--- config.mk ---
export PLATFORM = ihp-sg13g2
export DESIGN_NAME = lpddr2_access_ctrl
export DESIGN_NICKNAME = d
export VERILOG_FILES = /design/src/rtl/lpddr2_pkg.sv /design/src/rtl/lpddr2_timeout.sv /design/src/rtl/lpddr2_access_ctrl.sv
export SDC_FILE = /design/constraint.sdc
export NUM_CORES = 1
export LEC_CHECK = 0
export ABC_AREA = 1
export BUFFER_PORTS_ARGS = -buffer_cell sg13g2_buf_1
export CORE_ASPECT_RATIO = 0.8
export CORE_MARGIN = 22
export CORE_UTILIZATION = 35
export DETAILED_ROUTE_END_ITERATION = 16
export MAX_ROUTING_LAYER = Metal4
export PLACE_DENSITY = 0.64
export SYNTH_ARGS = -nofsm -noshare
export SYNTH_HDL_FRONTEND = slang
export SYNTH_SLANG_ARGS = --single-unit
--- constraint.sdc ---
create_clock -name mem_clk -period 4.67 [get_ports mem_clk]
set_input_delay 0.467 -clock mem_clk [delete_from_list [all_inputs] [get_ports mem_clk]]
set_output_delay 0.467 -clock mem_clk [all_outputs]
set_load 0.05 [all_outputs]
--- src/rtl/lpddr2_pkg.sv ---
// ---------------------------------------------------------------------------
// lpddr2_pkg
// Shared types and defaults for the LPDDR2 single-transaction access
// sequencer.
//   lpddr2_state_t      : sequencer state encoding
//   LPDDR2_ADDR_W       : default controller word-address width
//   LPDDR2_TIMEOUT      : default access timeout in mem_clk cycles
//   LPDDR2_ERR_WORD     : default read value returned on an error
//   addr_out_of_range() : 1 when a CPU word address has bits set above the
//                         controller address width
// ---------------------------------------------------------------------------
package lpddr2_pkg;

  typedef enum logic [2:0] {
    ST_IDLE     = 3'd0,
    ST_RD_ISSUE = 3'd1,
    ST_RD_WAIT  = 3'd2,
    ST_WR_ISSUE = 3'd3,
    ST_DONE     = 3'd4
  } lpddr2_state_t;

  localparam int unsigned LPDDR2_ADDR_W   = 27;
  localparam int unsigned LPDDR2_TIMEOUT  = 1023;
  localparam logic [31:0] LPDDR2_ERR_WORD = 32'hDEAD_BEEF;

  // The CPU side always presents 30 address bits; anything above the
  // controller's width cannot be reached and is flagged instead of aliased.
  function automatic logic addr_out_of_range(input logic [29:0] addr,
                                             input int unsigned  aw);
    logic [29:0] upper;
    upper = addr >> aw;
    return (upper != 30'd0);
  endfunction

endpackage

--- src/rtl/lpddr2_timeout.sv ---
// ---------------------------------------------------------------------------
// lpddr2_timeout
// Saturating up-counter that bounds the time an access may spend on the
// controller bus.
// Ports:
//   clk       : clock (mem_clk)
//   rst       : asynchronous active-high reset
//   i_clr     : synchronous clear (takes priority over i_en)
//   i_en      : count one cycle
//   o_expired : count has reached LIMIT
// ---------------------------------------------------------------------------
module lpddr2_timeout #(
  parameter int unsigned LIMIT = 1023
) (
  input  logic clk,
  input  logic rst,
  input  logic i_clr,
  input  logic i_en,
  output logic o_expired
);

  localparam int unsigned   CW      = (LIMIT < 2) ? 1 : $clog2(LIMIT + 1);
  localparam logic [CW-1:0] LIMIT_C = CW'(LIMIT);

  logic [CW-1:0] r_cnt;

  // Holds at LIMIT so a long stall can never wrap back to a small count.
  always_ff @(posedge clk or posedge rst) begin
    if (rst) begin
      r_cnt <= '0;
    end else if (i_clr) begin
      r_cnt <= '0;
    end else if (i_en && (r_cnt != LIMIT_C)) begin
      r_cnt <= r_cnt + 1'b1;
    end
  end

  assign o_expired = (r_cnt == LIMIT_C);

endmodule

--- src/rtl/lpddr2_access_ctrl.sv ---
// ---------------------------------------------------------------------------
// lpddr2_access_ctrl
// Sequences one word read or write from the CPU memory stage onto the LPDDR2
// controller request/waitrequest/readdatavalid port, returns read data with
// a one-cycle done pulse and aborts any access that outlives TIMEOUT.
//
// state       | meaning
// ------------+-------------------------------------------------------------
// ST_IDLE     | waiting for an armed cpu_req; re-arms while cpu_req is low
// ST_RD_ISSUE | read_req high, waiting for waitrequest low
// ST_RD_WAIT  | read accepted by controller, waiting for read_valid
// ST_WR_ISSUE | write_req high, waiting for waitrequest low
// ST_DONE     | cpu_done pulse, back to ST_IDLE next cycle
//
// Ports:
//   mem_clk, rst                  : clock, async active-high reset
//   cpu_req/we/addr/wdata         : memory-stage request (sampled at accept)
//   cpu_rdata/done/busy/err       : memory-stage response (registered)
//   address/write_data            : controller address and write data
//   read_req/write_req            : controller requests (mutually exclusive)
//   read_data/waitrequest/read_valid : controller response
// ---------------------------------------------------------------------------
module lpddr2_access_ctrl
  import lpddr2_pkg::*;
#(
  parameter int unsigned ADDR_W   = LPDDR2_ADDR_W,
  parameter int unsigned TIMEOUT  = LPDDR2_TIMEOUT,
  parameter logic [31:0] ERR_WORD = LPDDR2_ERR_WORD
) (
  input  logic              mem_clk,
  input  logic              rst,
  input  logic              cpu_req,
  input  logic              cpu_we,
  input  logic [29:0]       cpu_addr,
  input  logic [31:0]       cpu_wdata,
  output logic [31:0]       cpu_rdata,
  output logic              cpu_done,
  output logic              cpu_busy,
  output logic              cpu_err,
  output logic [ADDR_W-1:0] address,
  output logic [31:0]       write_data,
  input  logic [31:0]       read_data,
  output logic              read_req,
  output logic              write_req,
  input  logic              waitrequest,
  input  logic              read_valid
);

  lpddr2_state_t r_state;
  logic          r_armed;

  logic w_accept;
  logic w_oor;
  logic w_tmo_en;
  logic w_tmo_expired;

  assign w_accept = (r_state == ST_IDLE) && cpu_req && r_armed;
  assign w_oor    = addr_out_of_range(cpu_addr, ADDR_W);
  assign w_tmo_en = (r_state == ST_RD_ISSUE) || (r_state == ST_RD_WAIT) ||
                    (r_state == ST_WR_ISSUE);

  lpddr2_timeout #(
    .LIMIT (TIMEOUT)
  ) u_timeout (
    .clk       (mem_clk),
    .rst       (rst),
    .i_clr     (w_accept),
    .i_en      (w_tmo_en),
    .o_expired (w_tmo_expired)
  );

  always_ff @(posedge mem_clk or posedge rst) begin
    if (rst) begin
      r_state    <= ST_IDLE;
      r_armed    <= 1'b1;
      cpu_rdata  <= '0;
      cpu_done   <= 1'b0;
      cpu_busy   <= 1'b0;
      cpu_err    <= 1'b0;
      address    <= '0;
      write_data <= '0;
      read_req   <= 1'b0;
      write_req  <= 1'b0;
    end else begin
      cpu_done <= 1'b0;
      case (r_state)
        ST_IDLE: begin
          // armed only clears on acceptance, so a request level held across
          // DONE is not reissued until the memory stage drops it.
          if (!cpu_req) begin
            r_armed <= 1'b1;
          end else if (r_armed) begin
            r_armed  <= 1'b0;
            cpu_err  <= 1'b0;
            cpu_busy <= 1'b1;
            if (w_oor) begin
              r_state  <= ST_DONE;
              cpu_done <= 1'b1;
              cpu_err  <= 1'b1;
              if (!cpu_we) begin
                cpu_rdata <= ERR_WORD;
              end
            end else if (cpu_we) begin
              address    <= cpu_addr[ADDR_W-1:0];
              write_data <= cpu_wdata;
              write_req  <= 1'b1;
              r_state    <= ST_WR_ISSUE;
            end else begin
              address  <= cpu_addr[ADDR_W-1:0];
              read_req <= 1'b1;
              r_state  <= ST_RD_ISSUE;
            end
          end
        end

        ST_RD_ISSUE: begin
          if (w_tmo_expired) begin
            read_req  <= 1'b0;
            cpu_rdata <= ERR_WORD;
            cpu_err   <= 1'b1;
            cpu_done  <= 1'b1;
            r_state   <= ST_DONE;
          end else if (!waitrequest) begin
            read_req <= 1'b0;
            r_state  <= ST_RD_WAIT;
          end
        end

        ST_RD_WAIT: begin
          // Data arriving on the expiry edge is still good, so it wins.
          if (read_valid) begin
            cpu_rdata <= read_data;
            cpu_done  <= 1'b1;
            r_state   <= ST_DONE;
          end else if (w_tmo_expired) begin
            cpu_rdata <= ERR_WORD;
            cpu_err   <= 1'b1;
            cpu_done  <= 1'b1;
            r_state   <= ST_DONE;
          end
        end

        ST_WR_ISSUE: begin
          if (w_tmo_expired) begin
            write_req <= 1'b0;
            cpu_err   <= 1'b1;
            cpu_done  <= 1'b1;
            r_state   <= ST_DONE;
          end else if (!waitrequest) begin
            write_req <= 1'b0;
            cpu_done  <= 1'b1;
            r_state   <= ST_DONE;
          end
        end

        ST_DONE: begin
          cpu_busy <= 1'b0;
          r_state  <= ST_IDLE;
        end

        default: begin
          read_req  <= 1'b0;
          write_req <= 1'b0;
          cpu_busy  <= 1'b0;
          r_state   <= ST_IDLE;
        end
      endcase
    end
  end

endmodule

Yosys cells after proc, flatten, opt, wreduce, memory -nomap -nowiden
Cells that the tools add are included.
- flip-flop bits (word level): 110
- logic and storage cells: 103
- output and inout port bits: 96
- reductions and logical operators: 22
- eq/ne operators: 16
- multiplexer cells: 49
- $add $sub $neg: 1
- bitwise gates (word level): 4
- operators with widths (cell ; number):
    32-bit two-way mux ; 6
    32-bit one-hot mux with 3 select lines ; 1
    30-bit nonzero test ; 1
    3-bit two-way mux ; 9
    1-bit two-way mux ; 24
    10-bit two-way mux ; 2
    5-bit AND reduction ; 3
    2-bit inequality test (second input constant) ; 7
    3-bit one-hot mux with 4 select lines ; 1
    6-bit AND reduction ; 2
    10-bit by 1-bit adder with 10-bit output (second input constant) ; 1
    10-bit equality test (second input constant) ; 1
    10-bit inequality test (second input constant) ; 1
    3-bit by 2-bit inequality test with 1-bit output (second input constant) ; 3
    1-bit one-hot mux with 3 select lines ; 3
    3-bit OR reduction ; 3
    4-bit AND reduction ; 2
    3-bit by 2-bit equality test with 1-bit output (second input constant) ; 2
    3-bit nonzero test ; 2
    1-bit inverter ; 4
    1-bit one-hot mux with 4 select lines ; 1
    3-bit by 1-bit equality test with 1-bit output (second input constant) ; 1
    3-bit equality test (second input constant) ; 1
    1-bit logical AND ; 3
    7 further kinds ; 8

Logic depth before layout (Yosys ltp)
Gate-level depths: netlist of the first run.
- word-level depth: 6
- gate-level depth with buffers: 9
- gate-level depth less buffers: 9

By module
A second synthesis of the first run with hierarchy kept.
- cell total of the unflattened synthesis: 619
- area, all modules: 9926.6 µm²
- by module, submodules not included (module ; area an instance (µm²) ; cells each ; times used):
    lpddr2_access_ctrl ; 8879.7 ; 540 ; 1
    lpddr2_timeout ; 1046.9 ; 79 ; 1

Worst setup path after synthesis of the first run
OpenSTA, ideal clock, no wires.
- path kind: input port to flip-flop
- start: input port cpu_addr[27]
- end: register write_data[0]
- stages: 5
- library setup time: 0.121 ns
- slack: 3.331 ns
- data required time: 4.549 ns
- buffers on the path: 2
- arrival time: 1.218 ns
- cells stage by stage: nor3_1 -> nand4_1 -> buf_1 -> buf_2 -> mux2_1
- longest elaborated chain between the ends: 3
- RTL lines (what ; line ; source):
    start, declared ; lpddr2_access_ctrl.sv:34 ; input logic [29:0] cpu_addr,
    30-bit nonzero test ; lpddr2_pkg.sv:32 ; return (upper != 30'd0);
    1-bit inverter (no line) ; n/a ;
    5-bit AND reduction (no line) ; n/a ;
    end signal, assigned ; lpddr2_access_ctrl.sv:105 ; write_data <= cpu_wdata;
    end, declared ; lpddr2_access_ctrl.sv:41 ; output logic [31:0] write_data,
No other way between the ends.
A chain may end at the register's enable or synchronous reset.

Final worst setup path of the first run
- start: register r_state[0]
- end: register write_data[27]
- longest elaborated chain between the ends: 2
- RTL lines (what ; line ; source):
    start, declared ; lpddr2_access_ctrl.sv:49 ; lpddr2_state_t r_state;
    start signal, assigned ; lpddr2_access_ctrl.sv:74 ; r_state <= ST_IDLE;
    start signal, assigned ; lpddr2_access_ctrl.sv:97 ; r_state <= ST_DONE;
    start signal, assigned ; lpddr2_access_ctrl.sv:107 ; r_state <= ST_WR_ISSUE;
    3-bit logical NOT ; lpddr2_access_ctrl.sv:86 ; case (r_state)
    5-bit AND reduction (no line) ; n/a ;
No other way between the ends.

==> results.md, run 1 <==
Final layout:
- Fill cells in the final layout number 1376.
- The area added between synthesis and finish is 26.8%.
- The number of antenna diodes in the final layout is 0.
- The post-route netlist has roughly 3.5% of its cells at a drive strength greater than 1.
- In the final design database the tool counted 763 nets.
- The final core area utilization is a little under half.

GRT:
- In the global route stage, Metal2 resource usage came out at between 10% and 20%.
- The pin count of the biggest net entering global routing is 17.
- The Metal4 usage in global routing is 0.121%.
- The number of antenna violations at the first check in global routing was 0.
- The Metal3 routing resource usage after global routing is 10.3%.
- The number of global-route vias before repair is 4146.
- The global route total overflow is 0.
- In the global route stage, overall resource usage came out at 9.07%.
- The first-pass GRT wire length is 29.7 mm.
- The layer flagged by global routing as most heavily used is Metal2.

Synthesis:
- The number of nets handed over by synthesis was 528.
- The synthesized netlist occupies a cell area of between 0.008 and 0.009 sq mm.
- For this run, the number of Yosys warnings is 1.
- The number of different library cells used by synthesis comes to 24.
- The top-area cell type share of the netlist area is around 63%.
- After synthesis the netlist holds a flip-flop and latch count of 110.
- The number of cells produced by synthesis is 428.
- The per-instance average area after synthesis is ~20 sq um.
- Ranked by total cell area, the synthesized netlist is headed by sg13g2_dfrbpq_1 63%, sg13g2_mux2_1 12%, sg13g2_o21ai_1 4.4%, sg13g2_a21oi_1 3.4%, sg13g2_inv_1 3.3%.
- The library cell occupying the most area in the post-synthesis netlist is sg13g2_dfrbpq_1.
- The sequential element share of the synthesized area is 62.5%.

Power:
- The largest voltage drop on the vdd net is roughly 4.8 mV.
- The overall power after layout is roughly 4 mW.
- Dividing total power by cell area gives a power density of ~370 mW/mm^2.
- The static leakage is a little under 900 nW.

Worst setup path:
- The endpoint arrival time on the critical path is between 2 and 2.5 ns.
- The worst register-to-register path has a setup slack of 2.60 ns.
- The critical path launch point type is a register.
- On the critical path, the stage with the largest delay is an instance of sg13g2_nand4_1.
- The nature of the critical path endpoint is a register.
- The critical path goes through nor2_1, nand2_1, inv_1, nand4_1, buf_1, buf_1, buf_1, mux2_1.
- STA puts the critical path data required time at approximately 4.9 ns.
- The class of the most critical setup path is reg -> reg.
- Along the worst path, the maximum fanout reaches 8.
- In this design, the stage delay of the slowest critical-path cell is 0.40 ns.
- Counting stages on the worst path, the most repeated cell is sg13g2_buf_1.
- The kind of cell with the highest combined delay along the critical path is buffers and inverters.
- The number of buffers and inverters on the critical path is 4.

STA:
- Setup repair after global routing left no endpoint under its margin.
- The max-fanout violation count is 1.
- The slew at the pin with the worst max-slew slack is between 0.4 and 0.5 ns.
- Once routing completed, OpenROAD measured the worst setup slack at approximately 2.6 ns.
- The worst clock skew is approximately 0.0026 ns.
- The setup total negative slack is 0 ns.
- The routed design could run at a clock period as short as roughly 2.1 ns.
- Setup violations remaining at the end of the flow were counted as 0.
- The worst slew margin relative to its limit is roughly four fifths.
- The count of pins over their slew limit was 0.
- The tightest hold path in the finished design has a slack of 0.282 ns.
- The count of final hold-check violations is 0.
- After layout, the worst path uses 44.3% of the clock period.
- Static timing analysis puts the maximum clock frequency at ~480 MHz.

Clock network:
- In this run the deepest clock path goes through 2 buffers.
- The tree built by TritonCTS fans out to 110 sinks.
- In this run the post-CTS setup repair buffer count came out at 0.
- In this run the number of H-tree levels came out at 4.
- TritonCTS built the clock tree.
- At the later pin of the worst-skew pair, clock insertion delay measures around 0.3 ns.
- In this run, post-CTS repair resized a total of 0 instances.
- The clock tree root buffer cell is sg13g2_buf_8.
- After clock tree synthesis, the flow added hold-fix buffers numbering 0.
- The total clock buffers created by CTS is 17.
- After clock tree synthesis, the clock-pin slew on the worst setup and hold paths is about 0.03 ns.

Die:
- The initial core utilization is between 30 and 40%.
- The initialized floorplan defines 36 standard-cell rows.
- The area of the placeable core is about 0.024 sq mm.
- Across the placement rows, the number of tap cells is 0.
- The floorplan die area is between 0.04 and 0.05 sq mm.
- The die width is around 220 um.
- Pin placement for this block handled 196 I/O pins.
- The die span in y is between 150 and 200 um.

Route:
- The total vias in the final route is around 3800.
- The detailed-route DRC error count is 0.
- The final antenna-violating net count is 0.
- The via density per instance is around 5.8.
- After detailed routing, the average wire length per cell comes to between 20 and 30 um.
- The wire length reported by the detailed router is just under 20 mm.
- The violation count after the first detailed-route iteration is roughly 130.
- The first-pass iteration count of the detailed router is 4.

Job:
- The max-capacitance violation count is 0.

Outcome:
- The checks that failed: max-fanout violations.
- The run finished, with violations left.

Placement:
- The routability congestion estimate is 0.746.
- The detailed placer's ending HPWL is 16.3 mm.
- At the placement stage, the worst setup path has a slack of roughly 2.3 ns.
- During placement, the flow inserted port buffers numbering 195.

Hold path:
- In this run the worst hold path is classified as reg -> reg.
==> worst min-delay path, stage by stage, from the launching register on <==
cell and delay, ns:
sg13g2_dfrbpq_1 0.18, sg13g2_a21oi_1 0.04, sg13g2_nor2b_1 0.03
==> flip-flops by register name (all words and copies together) (netlist names), 3 cells and up <==
| signal | count |
|---|---|
| address | 27 |
| write_data | 32 |
| cpu_rdata | 32 |
| r_state | 3 |
| u_timeout.r_cnt | 10 |
==> stage by stage <==
stage / std cells / instance area (sq um)
detailed placement: 644 / 10200
global route: 663 / 10900
floorplan: 428 / 8620
finish: 663 / 10900
global placement: 644 / 10200
CTS: 663 / 10900
==> cell usage in the layout (no fill, tap or decap), types with 3 or more instances in the layout <==
| cell type | instances |
|---|---|
| sg13g2_buf_1 | 235 |
| sg13g2_dfrbpq_1 | 110 |
| sg13g2_mux2_1 | 59 |
| sg13g2_inv_1 | 55 |
| sg13g2_o21ai_1 | 42 |
| sg13g2_nand2_1 | 35 |
| sg13g2_a21oi_1 | 32 |
| sg13g2_a22oi_1 | 24 |
| sg13g2_buf_16 | 16 |
| sg13g2_nor2_1 | 14 |
| sg13g2_nand3_1 | 12 |
| sg13g2_nor3_1 | 6 |
| sg13g2_xnor2_1 | 5 |
| sg13g2_nor2b_1 | 4 |
| sg13g2_nor2_2 | 3 |
| sg13g2_nand3b_1 | 3 |
==> power breakdown <==
part | switching (mW) | internal, mW
combinational | 0.944 | 0.343
sequential | 0.130 | 1.80
clock | 0.260 | 0.514
==> path summary, 6_finish.rpt <==
| path | endpoint | from | cells past startpoint |
|---|---|---|---|
| min reg2reg | u_timeout.r_cnt[3] | u_timeout.r_cnt[3] | 2 |
| max | write_data[27] | r_state[0] | 8 |
| max reg2reg | write_data[27] | r_state[0] | 8 |
| min in group asynchronous | write_data[9] | rst | 2 |
| max in group asynchronous | cpu_rdata[13] | rst | 6 |
| min | u_timeout.r_cnt[3] | u_timeout.r_cnt[3] | 2 |
==> logic make-up (layout without fill, tap and decap cells) <==
logic type	count (synthesis)	count (layout)	share of synthesized area, %
buf+inv	73	308	5.26
xor+xnor	5	5	0.842
simple gates	80	80	7.68
flops	110	110	62.5
mux	59	59	12.4
compound gates	101	101	11.3
==> final cells by class <==
type | instances | area (sq um) | share of cell area (%)
timing repair buffer | 235 | 1710 | 15.6
multi-input combinational | 245 | 2780 | 25.4
sequential | 110 | 5390 | 49.3
inverter | 54 | 296 | 2.71
clock buffer | 17 | 749 | 6.86
clock inverter | 2 | 10.9 | 0.0996
==> routing by layer <==
layer   vias up  wire length (um)
Metal1     2016                 -
Metal2     1761             10800
Metal4        0               334
Metal3       54              8620
Metal5        -                 0
==> cell usage after synthesis <==
cell,count
sg13g2_inv_2,1
sg13g2_mux2_1,59
sg13g2_a22oi_1,24
sg13g2_a21oi_1,32
sg13g2_nand3_1,12
sg13g2_nand3b_1,3
sg13g2_nand2b_1,1
sg13g2_nor2_2,3
sg13g2_a221oi_1,1
sg13g2_xnor2_1,5
sg13g2_nor3_1,6
sg13g2_a21o_1,1
sg13g2_nand4_1,1
sg13g2_buf_4,1
sg13g2_a21oi_2,1
sg13g2_dfrbpq_1,110
sg13g2_inv_1,53
sg13g2_buf_2,7
sg13g2_o21ai_1,42
sg13g2_nand2_1,35
sg13g2_buf_1,11
sg13g2_nor2b_1,4
sg13g2_nor3_2,1
sg13g2_nor2_1,14
Power figures use the tool's default switching activity.
==> run 2, diff against run 1 <==
- PLACE_DENSITY: 0.64 -> 0.67
- clock period: 4.67 -> 1.9 ns (I/O delays scaled with it)
==> run 2 against run 1 <==
Net effect: the flow still finishes with violations (max-fanout violations); power increased by 150%; critical path depth fell by 1; first-iteration DRC count up 81%; wire length is 0.39% higher; global-route usage hardly changed; count of clock-buffer cells in the layout did not move; die area is the same; combinational power grew 150%; setup slack worse by 2.3 ns; flip-flop and latch count stayed put; final area up 0.46%; largest cell class unchanged; largest power group unchanged.
==> results.md, run 2 (synthesis gave the netlist of run 1 again) <==
STA:
- The clock period minus worst slack was 1.61 ns (-0.462 ns).
- The post-route clock period utilization was 84.5% (+40 points).
- The worst clock skew came to 0.0130 ns (+0.0104 ns).
- The achievable frequency is 623 MHz (+29%).
- Setup repair after global routing left no endpoint under its margin.
- The final hold slack is 0.0564 ns (-0.226 ns).
- The post-layout worst setup margin was 0.295 ns (-2.31 ns).
- The final number of setup-violating endpoints is 0 (unchanged).
- The max-fanout violation count is 1 (unchanged).
- The count of pins over their slew limit is 0 (unchanged).
- The worst slew margin relative to its limit is 83.2% (+1.7 points).
- The slew at the pin with the worst max-slew slack is 0.421 ns (-0.0418 ns).
- The setup total negative slack came to 0 ns (unchanged).
- The count of final hold-check violations was 0 (unchanged).

Outcome:
- The final reports fail on max-fanout violations.
- The flow ran to the end, but the final reports show violations.

Die:
- The well-tap cell count was 0 (unchanged).
- The initial core utilization was 36.2% (unchanged).
- The die width was 219 um (unchanged).
- The die span in y is 184 um (unchanged).
- The number of top-level pins came to 196 (unchanged).
- The floorplan die area is 0.0405 sq mm (unchanged).
- The number of placement rows is 36 (unchanged).
- The area of the placeable core is 0.0238 sq mm (unchanged).

Final layout:
- The final core area utilization was 46.1% (+0.21 points).
- The net total in the final layout is 769 (+0.79%).
- In the layout the commonest cells are 238 x sg13g2_buf_1, 110 x sg13g2_dfrbpq_1, 59 x sg13g2_mux2_1, 54 x sg13g2_inv_1, 42 x sg13g2_o21ai_1.
- The area of all sequential standard cells is 0.00539 sq mm (unchanged).
- The largest registers in the layout are cpu_rdata (32), write_data (32), address (27).
- The combined area of the multi-input logic cells is 0.00278 sq mm (unchanged).
- The area added between synthesis and finish is 27.4%.
- The number of fill cells was 1383 (+0.51%).
- The number of diodes is 0 (unchanged).
- The number of standard cells in the layout, taps in and fillers out is 669 (+0.90%).
- The final instance area came to 0.0110 sq mm (+0.46%).
- The commonest non-fill, non-tap cell in the layout is sg13g2_buf_1.
- The proportion of layout cells with a drive suffix above 1 is 4.04% (+0.57 points).

Route:
- The via density per instance is 5.76 (-0.33%).
- The detailed-route wire length per cell is 29.7 um (-0.51%).
- The first-pass iteration count of the detailed router is 4 (unchanged).
- The wire length reported by the detailed router is 19.9 mm (+0.39%).
- The detailed-route DRC error count is 0 (unchanged).
- The total vias in the final route was 3853 (+0.57%).
- The final antenna-violating net count is 0 (unchanged).
- The violation count after the first detailed-route iteration is 243 (+81%).

Clock network:
- The CTS tree is done.
- The hold buffer count at CTS was 0 (unchanged).
- The clock sink count is 110 (unchanged).
- The clock input transition at the sequential cells of the worst setup and hold paths is 0.03 ns (about the same).
- The maximum clock path buffer count was 2 (unchanged).
- The total clock buffers created by CTS is 17 (unchanged).
- The level count of the clock H-tree is 4 (unchanged).
- The setup fix buffers added after clock tree synthesis is 0 (unchanged).
- The clock tree root buffer cell is sg13g2_buf_8.
- The clock insertion delay at the later pin of the skew report is 0.30 ns (about the same).
- The count of instances resized after the clock tree is built is 0 (unchanged).

Placement:
- The worst setup timing slack at the placement stage came to 0.306 ns (-1.97 ns).
- The post-placement cell count came to 650 (+0.93%).
- The detailed placer's ending HPWL is 16.3 mm (+0.13%).
- The routability congestion estimate is 0.752 (+0.75%).
- The total placed instance area was 0.0102 sq mm (+0.50%).
- The number of buffers added on ports is 195 (unchanged).

GRT:
- The number of global-route vias before repair came to 4254 (+2.6%).
- The pin count of the biggest net entering global routing was 17 (unchanged).
- The global route total overflow is 0 (unchanged).
- The first-pass GRT wire length is 29.8 mm (+0.39%).
- The number of antenna violations at the first check in global routing was 0 (unchanged).
- The total track usage came to 9.10% (+0.023 points).

Power:
- The largest voltage drop on the vdd net was 9.70 mV (+100%).
- The static leakage is 875 nW (about the same).
- The power per cell area came to 894 mW/mm^2 (+150%).
- The overall power after layout is 9.82 mW (+150%).

Worst setup path:
- The critical path in this run is classified as reg -> reg.
- The largest fanout of any net on the critical path was 8 (unchanged).
- The number of buffers and inverters on the critical path is 3 (-1).
- The logic depth of the worst register-to-register path is 7 (-1).
- Among all stages on the critical path, the largest delay is contributed by sg13g2_nand2_1.
- The most critical setup path has its startpoint at r_state[0].
- The worst setup path is launched from a register.
- Grouping stages by cell kind, the critical path spends the most delay in buffers and inverters.
- The data required time of the worst path is 2.08 ns (-2.77 ns).
- The source of the worst register-to-register timing path is r_state[0].
- The signal on the critical path passes through nor2_1, nand2_1, inv_1, nand4_1, buf_1, buf_1, mux2_1.
- The cell that appears most often on the critical path is sg13g2_buf_1.
- The endpoint arrival time on the critical path is 1.79 ns (-0.46 ns).
- The maximum cell stage delay along the critical path came to 0.24 ns (-0.16 ns).
- The depth of the critical timing path with buffers and inverters included is 7 (-1).
- The nature of the critical path endpoint is a register.

Hold path:
- The startpoint identified for the worst hold timing path is read_data[17].
- The type of the tightest min-delay check is in -> reg.
- The worst hold path cell count is 3 (+1).

Job:
- The max-capacitance violation count came to 0 (unchanged).
## run 2: cell types whose count changed in the layout (fill, tap and decap cells not counted)
cell,delta
sg13g2_inv_2,+1
sg13g2_buf_2,+3
sg13g2_buf_1,+3
sg13g2_inv_1,-1
## run 2: path summary, 6_finish.rpt
path,end,slack (ns)
setup / recovery,write_data[19],0.29
hold / removal,cpu_rdata[17],0.06
setup reg to reg,write_data[19],0.29
hold reg to reg,u_timeout.r_cnt[6],0.29
max in group asynchronous,cpu_rdata[21],1.21
min in group asynchronous,cpu_rdata[20],0.31
## run 2: layout make-up
type	instances	share of cell area, %
flip-flops and latches	110	49.1
multi-input cells	245	25.3
inverters	54	2.71
clock buffers	17	6.82
repair buffers	241	16.0
clock inverters	2	0.0991
## run 2: worst reg2reg max path: cells and delay by family, from the launching register on
family	cells	stage delay, ns
and+or+nand+nor	3	0.52
muxes	1	0.19
DFF	1	0.22
buffers and inverters	3	0.58
## run 2: power by group
group,switching [mW],total (mW),internal [mW]
sequential,0.318,4.74,4.42
clock,0.651,1.92,1.26
combinational,2.32,3.17,0.848
total,3.29,9.82,6.53
## run 2: routing by layer
layer	routed length (um)	GRT usage [%]
Metal2	10400	16.1
Metal3	9200	10.7
Metal4	240	0
Metal5	0	-
==> run 3, diff against run 2 <==
- ABC_AREA: 1 -> 0
- PLACE_DENSITY: 0.67 -> 0.64
- clock period: 1.9 -> 1.5 ns (I/O delays scaled with it)
==> run 3 against run 2 <==
Net effect: combinational power rose by 35%; critical path type unchanged; critical endpoint is now write_data[27]; largest power group unchanged; first-iteration DRC count fell by 23%; area after synthesis rose by 1.9%; via count rose by 5.2%; worst hold slack got worse by 0.013 ns; wire length rose by 11%; sequential power rose by 31%; clock skew rose by 0.016 ns; the run still ends with max-fanout violations unresolved.
==> results.md, run 3 <==
Outcome:
- The run finished, with violations left.
- The final reports fail on max-fanout violations.

Final layout:
- The combined area of the multi-input logic cells was 0.00279 sq mm (+0.33%).
- In the layout the commonest cells are 241 x sg13g2_buf_1, 110 x sg13g2_dfrbpq_1, 69 x sg13g2_nor2_1, 60 x sg13g2_mux2_1, 54 x sg13g2_dlygate4sd3_1.
- The number of standard cells in the layout, taps in and fillers out is 709 (+6.0%).
- The proportion of layout cells with a drive suffix above 1 is 4.51% (+0.48 points).
- The number of diodes is 0 (unchanged).
- From synthesis to final layout, the design area changed by 36.1%.
- The library cell used most frequently in the layout, excluding fill and tap cells, is sg13g2_buf_1.
- The net total in the final layout came to 809 (+5.2%).
- The area of all sequential standard cells is 0.00539 sq mm (unchanged).
- The largest registers in the layout are cpu_rdata (32), write_data (32), address (27).
- The number of fill cells is 1335 (-3.5%).

Clock network:
- The clock sink count is 110 (unchanged).
- The total clock buffers created by CTS was 17 (unchanged).
- The clock tree root buffer cell is sg13g2_buf_8.
- The clock insertion delay at the later pin of the skew report is 0.31 ns (about the same).
- The level count of the clock H-tree is 4 (unchanged).
- The maximum clock path buffer count is 2 (unchanged).
- The clock input transition at the sequential cells of the worst setup and hold paths is 0.03 ns (about the same).
- The CTS tree is done.

Route:
- The wire length reported by the detailed router is 22.0 mm (+11%).
- The detailed-route DRC error count is 0 (unchanged).
- The detailed-route wire length per cell is 31.1 um (+4.6%).
- The via density per instance is 5.72 (-0.72%).
- The first-pass iteration count of the detailed router is 4 (unchanged).
- The violation count after the first detailed-route iteration is 186 (-23%).
- The final antenna-violating net count is 0 (unchanged).
- The total vias in the final route came to 4054 (+5.2%).

Hold path:
- The worst hold path cell count is 2 (-1).
- The worst min-delay path startpoint is cpu_wdata[4].
- The min-delay analysis places its worst path in the category in -> reg.
- The worst hold endpoint is write_data[4].

Die:
- The number of placement rows is 37 (+2.8%).
- The floorplan die area was 0.0411 sq mm (+1.4%).
- The die width is 221 um (+0.74%).
- The initial core utilization came to 35.5% (-0.62 points).
- The well-tap cell count is 0 (unchanged).
- The die span in y was 186 um (+0.70%).
- The number of top-level pins is 196 (unchanged).
- The area of the placeable core came to 0.0247 sq mm (+3.6%).

STA:
- The count of final hold-check violations is 0 (unchanged).
- The achievable frequency is 747 MHz (+20%).
- Setup repair after global routing left no endpoint under its margin.
- The max-fanout violation count was 1 (unchanged).
- The worst clock skew is 0.0286 ns (+0.0156 ns).
- The worst slew margin relative to its limit was 89.6% (+6.4 points).
- The count of pins over their slew limit came to 0 (unchanged).
- The clock period minus worst slack is 1.34 ns (-0.266 ns).
- The final number of setup-violating endpoints is 0 (unchanged).
- The slew at the pin with the worst max-slew slack came to 0.260 ns (-0.161 ns).
- The setup total negative slack is 0 ns (unchanged).
- The post-route clock period utilization came to 89.3% (+4.8 points).

Synthesis:
- The post-synthesis net count is 508 (-3.8%).
- The sequential element share of the synthesized area is 61.4% (-1.1 points).
- The post-synthesis register bit count came to 110 (unchanged).
- The synthesized design spends more area on one cell type than any other, namely sg13g2_dfrbpq_1.
- The unique cell type count in the Yosys netlist is 27 (+13%).
- The library cell with the highest instance count after synthesis is sg13g2_dfrbpq_1.
- The per-instance average area after synthesis is 21.5 sq um (+6.8%).
- Among all flip-flop cells after synthesis, the most frequent one is sg13g2_dfrbpq_1.
- In the synthesized netlist, the cells that appear most often are 110 x sg13g2_dfrbpq_1, 69 x sg13g2_nor2_1, 60 x sg13g2_mux2_1, 40 x sg13g2_inv_1, 29 x sg13g2_a221oi_1.
- After synthesis, the cell types taking the most area are sg13g2_dfrbpq_1 61%, sg13g2_mux2_1 12%, sg13g2_nor2_1 5.7%, sg13g2_a221oi_1 4.8%, sg13g2_inv_1 2.5%.
- The mapped cell area was 0.00878 sq mm (+1.9%).
- The number of cells produced by synthesis was 408 (-4.7%).
- The top-area cell type share of the netlist area is 61.4% (-1.1 points).
- The number of warnings reported in the yosys synthesis log came to 1 (unchanged).

Worst setup path:
- The worst setup slack for register-to-register paths is 0.16 ns (-0.13 ns).
- For this design, the slowest cell found on the critical path is sg13g2_dfrbpq_1.
- The data required time of the worst path is 1.69 ns (-0.39 ns).
- STA classifies the critical path endpoint as a register.
- The worst register-to-register path begins at r_state[0].
- The number of buffers and inverters on the critical path is 2 (-1).
- The endpoint arrival time on the critical path is 1.53 ns (-0.26 ns).
- The largest fanout of any net on the critical path is 8 (unchanged).
- The logic depth of the worst register-to-register path came to 6 (-1).
- The worst setup path is of the reg -> reg kind.
- Grouping stages by cell kind, the critical path spends the most delay in simple AND/OR/NAND/NOR gates.
- The worst register-to-register path ends at write_data[27].
- The critical path launch point type is a register.
- The maximum cell stage delay along the critical path is 0.24 ns (about the same).
- Walking the worst path, the cells encountered are nor3_2, and2_1, nand3_1, buf_4, buf_1, mux2_1.

Placement:
- The routability congestion estimate came to 0.723 (-3.9%).
- The number of buffers added on ports came to 195 (unchanged).
- The detailed placer's ending HPWL is 16.5 mm (+0.82%).
- The post-placement cell count was 633 (-2.6%).

GRT:
- The total track usage is 8.98% (-0.12 points).
- The pin count of the biggest net entering global routing is 17 (unchanged).
- The number of global-route vias before repair is 4189 (-1.5%).
- The global route total overflow is 0 (unchanged).
- The number of antenna violations at the first check in global routing is 0 (unchanged).
- The first-pass GRT wire length came to 29.4 mm (-1.2%).

Power:
- The largest voltage drop on the vdd net is 12.7 mV (+31%).
- The power per cell area is 1080 mW/mm^2 (+20%).
- The static leakage is 897 nW (+2.6%).
- The overall power after layout is 12.9 mW (+31%).

Job:
- The max-capacitance violation count is 0 (unchanged).
==> run 3: changes by cell type after synthesis, moves of 5 or more <==
cell / delta
sg13g2_and2_1: +5
sg13g2_nor2_1: +55
sg13g2_a21o_1: +8
sg13g2_a22oi_1: -24
sg13g2_nand2_1: -27
sg13g2_o21ai_1: -31
sg13g2_a21oi_1: -28
sg13g2_a221oi_1: +28
sg13g2_inv_1: -13
sg13g2_xnor2_1: -5
==> run 3: per-stage QoR <==
| stage | hold WS [ns] | instance area (sq um) | worst slack (ns) | util [%] |
|---|---|---|---|---|
| after floorplan | 0.269 | 8780 | 0.179 | - |
| after global placement | 0.289 | 10300 | 0.193 | 41.6 |
| after detailed placement | 0.295 | 10300 | 0.102 | 41.6 |
| after CTS | 0.00439 | 11000 | 0.120 | 44.7 |
| after global routing | 0.00169 | 12000 | 0.0117 | 48.4 |
| final | 0.0434 | 12000 | 0.161 | 48.4 |
==> run 3: repair_timing <==
action	in CTS	in global routing
gates resized for setup	0	0
hold buffers	0	54
endpoints found under the hold margin	0	54
setup buffers	0	3
endpoints found under the setup margin	0	5
==> run 3: power breakdown <==
part | switching [mW] | internal, mW
Sequential | 0.478 | 5.71
Clock | 0.800 | 1.60
Combinational | 3.03 | 1.26
==> run 3: cell type report <==
type / count / area share [%]
Clock buffer: 17 / 6.27
Clock inverter: 2 / 0.0911
Inverter: 40 / 1.84
Multi-Input combinational cell: 233 / 23.3
Sequential cell: 110 / 45.1
Timing Repair Buffer: 307 / 23.4
==> run 3: layer usage <==
| metal | wire [um] | global-route usage, % | vias up |
|---|---|---|---|
| Metal2 | 11500 | 14.7 | 1886 |
| Metal5 | 0 | - | - |
| Metal3 | 10300 | 11.5 | 76 |
| Metal4 | 280 | 0 | 0 |
| Metal1 | - | - | 2092 |
==> run 3: worst max path at each step <==
stage,from,end,slack (ns),cells after the start
floorplan,rst,address[0],0.18,1
global placement,cpu_addr[27],cpu_rdata[29],0.19,8
detailed placement,u_timeout.r_cnt[2],cpu_rdata[31],0.10,6
CTS,u_timeout.r_cnt[1],cpu_rdata[31],0.12,6
global route,u_timeout.r_cnt[1],cpu_rdata[21],0.01,7
finish,r_state[0],write_data[27],0.16,6
==> run 3: logic make-up after synthesis <==
group	share of synthesized area, %
and+or+nand+nor	11.1
DFF	61.4
buffers and inverters	6.88
muxes	12.4
AOI/OAI and AO/OA	7.64
xor gates and xnor gates	0.661
==> run 3: worst register-to-register path, stage delays in order (launching register included) <==
cell	delay [ns]
sg13g2_dfrbpq_1	0.24
sg13g2_nor3_2	0.19
sg13g2_and2_1	0.17
sg13g2_nand3_1	0.13
sg13g2_buf_4	0.14
sg13g2_buf_1	0.18
sg13g2_mux2_1	0.18
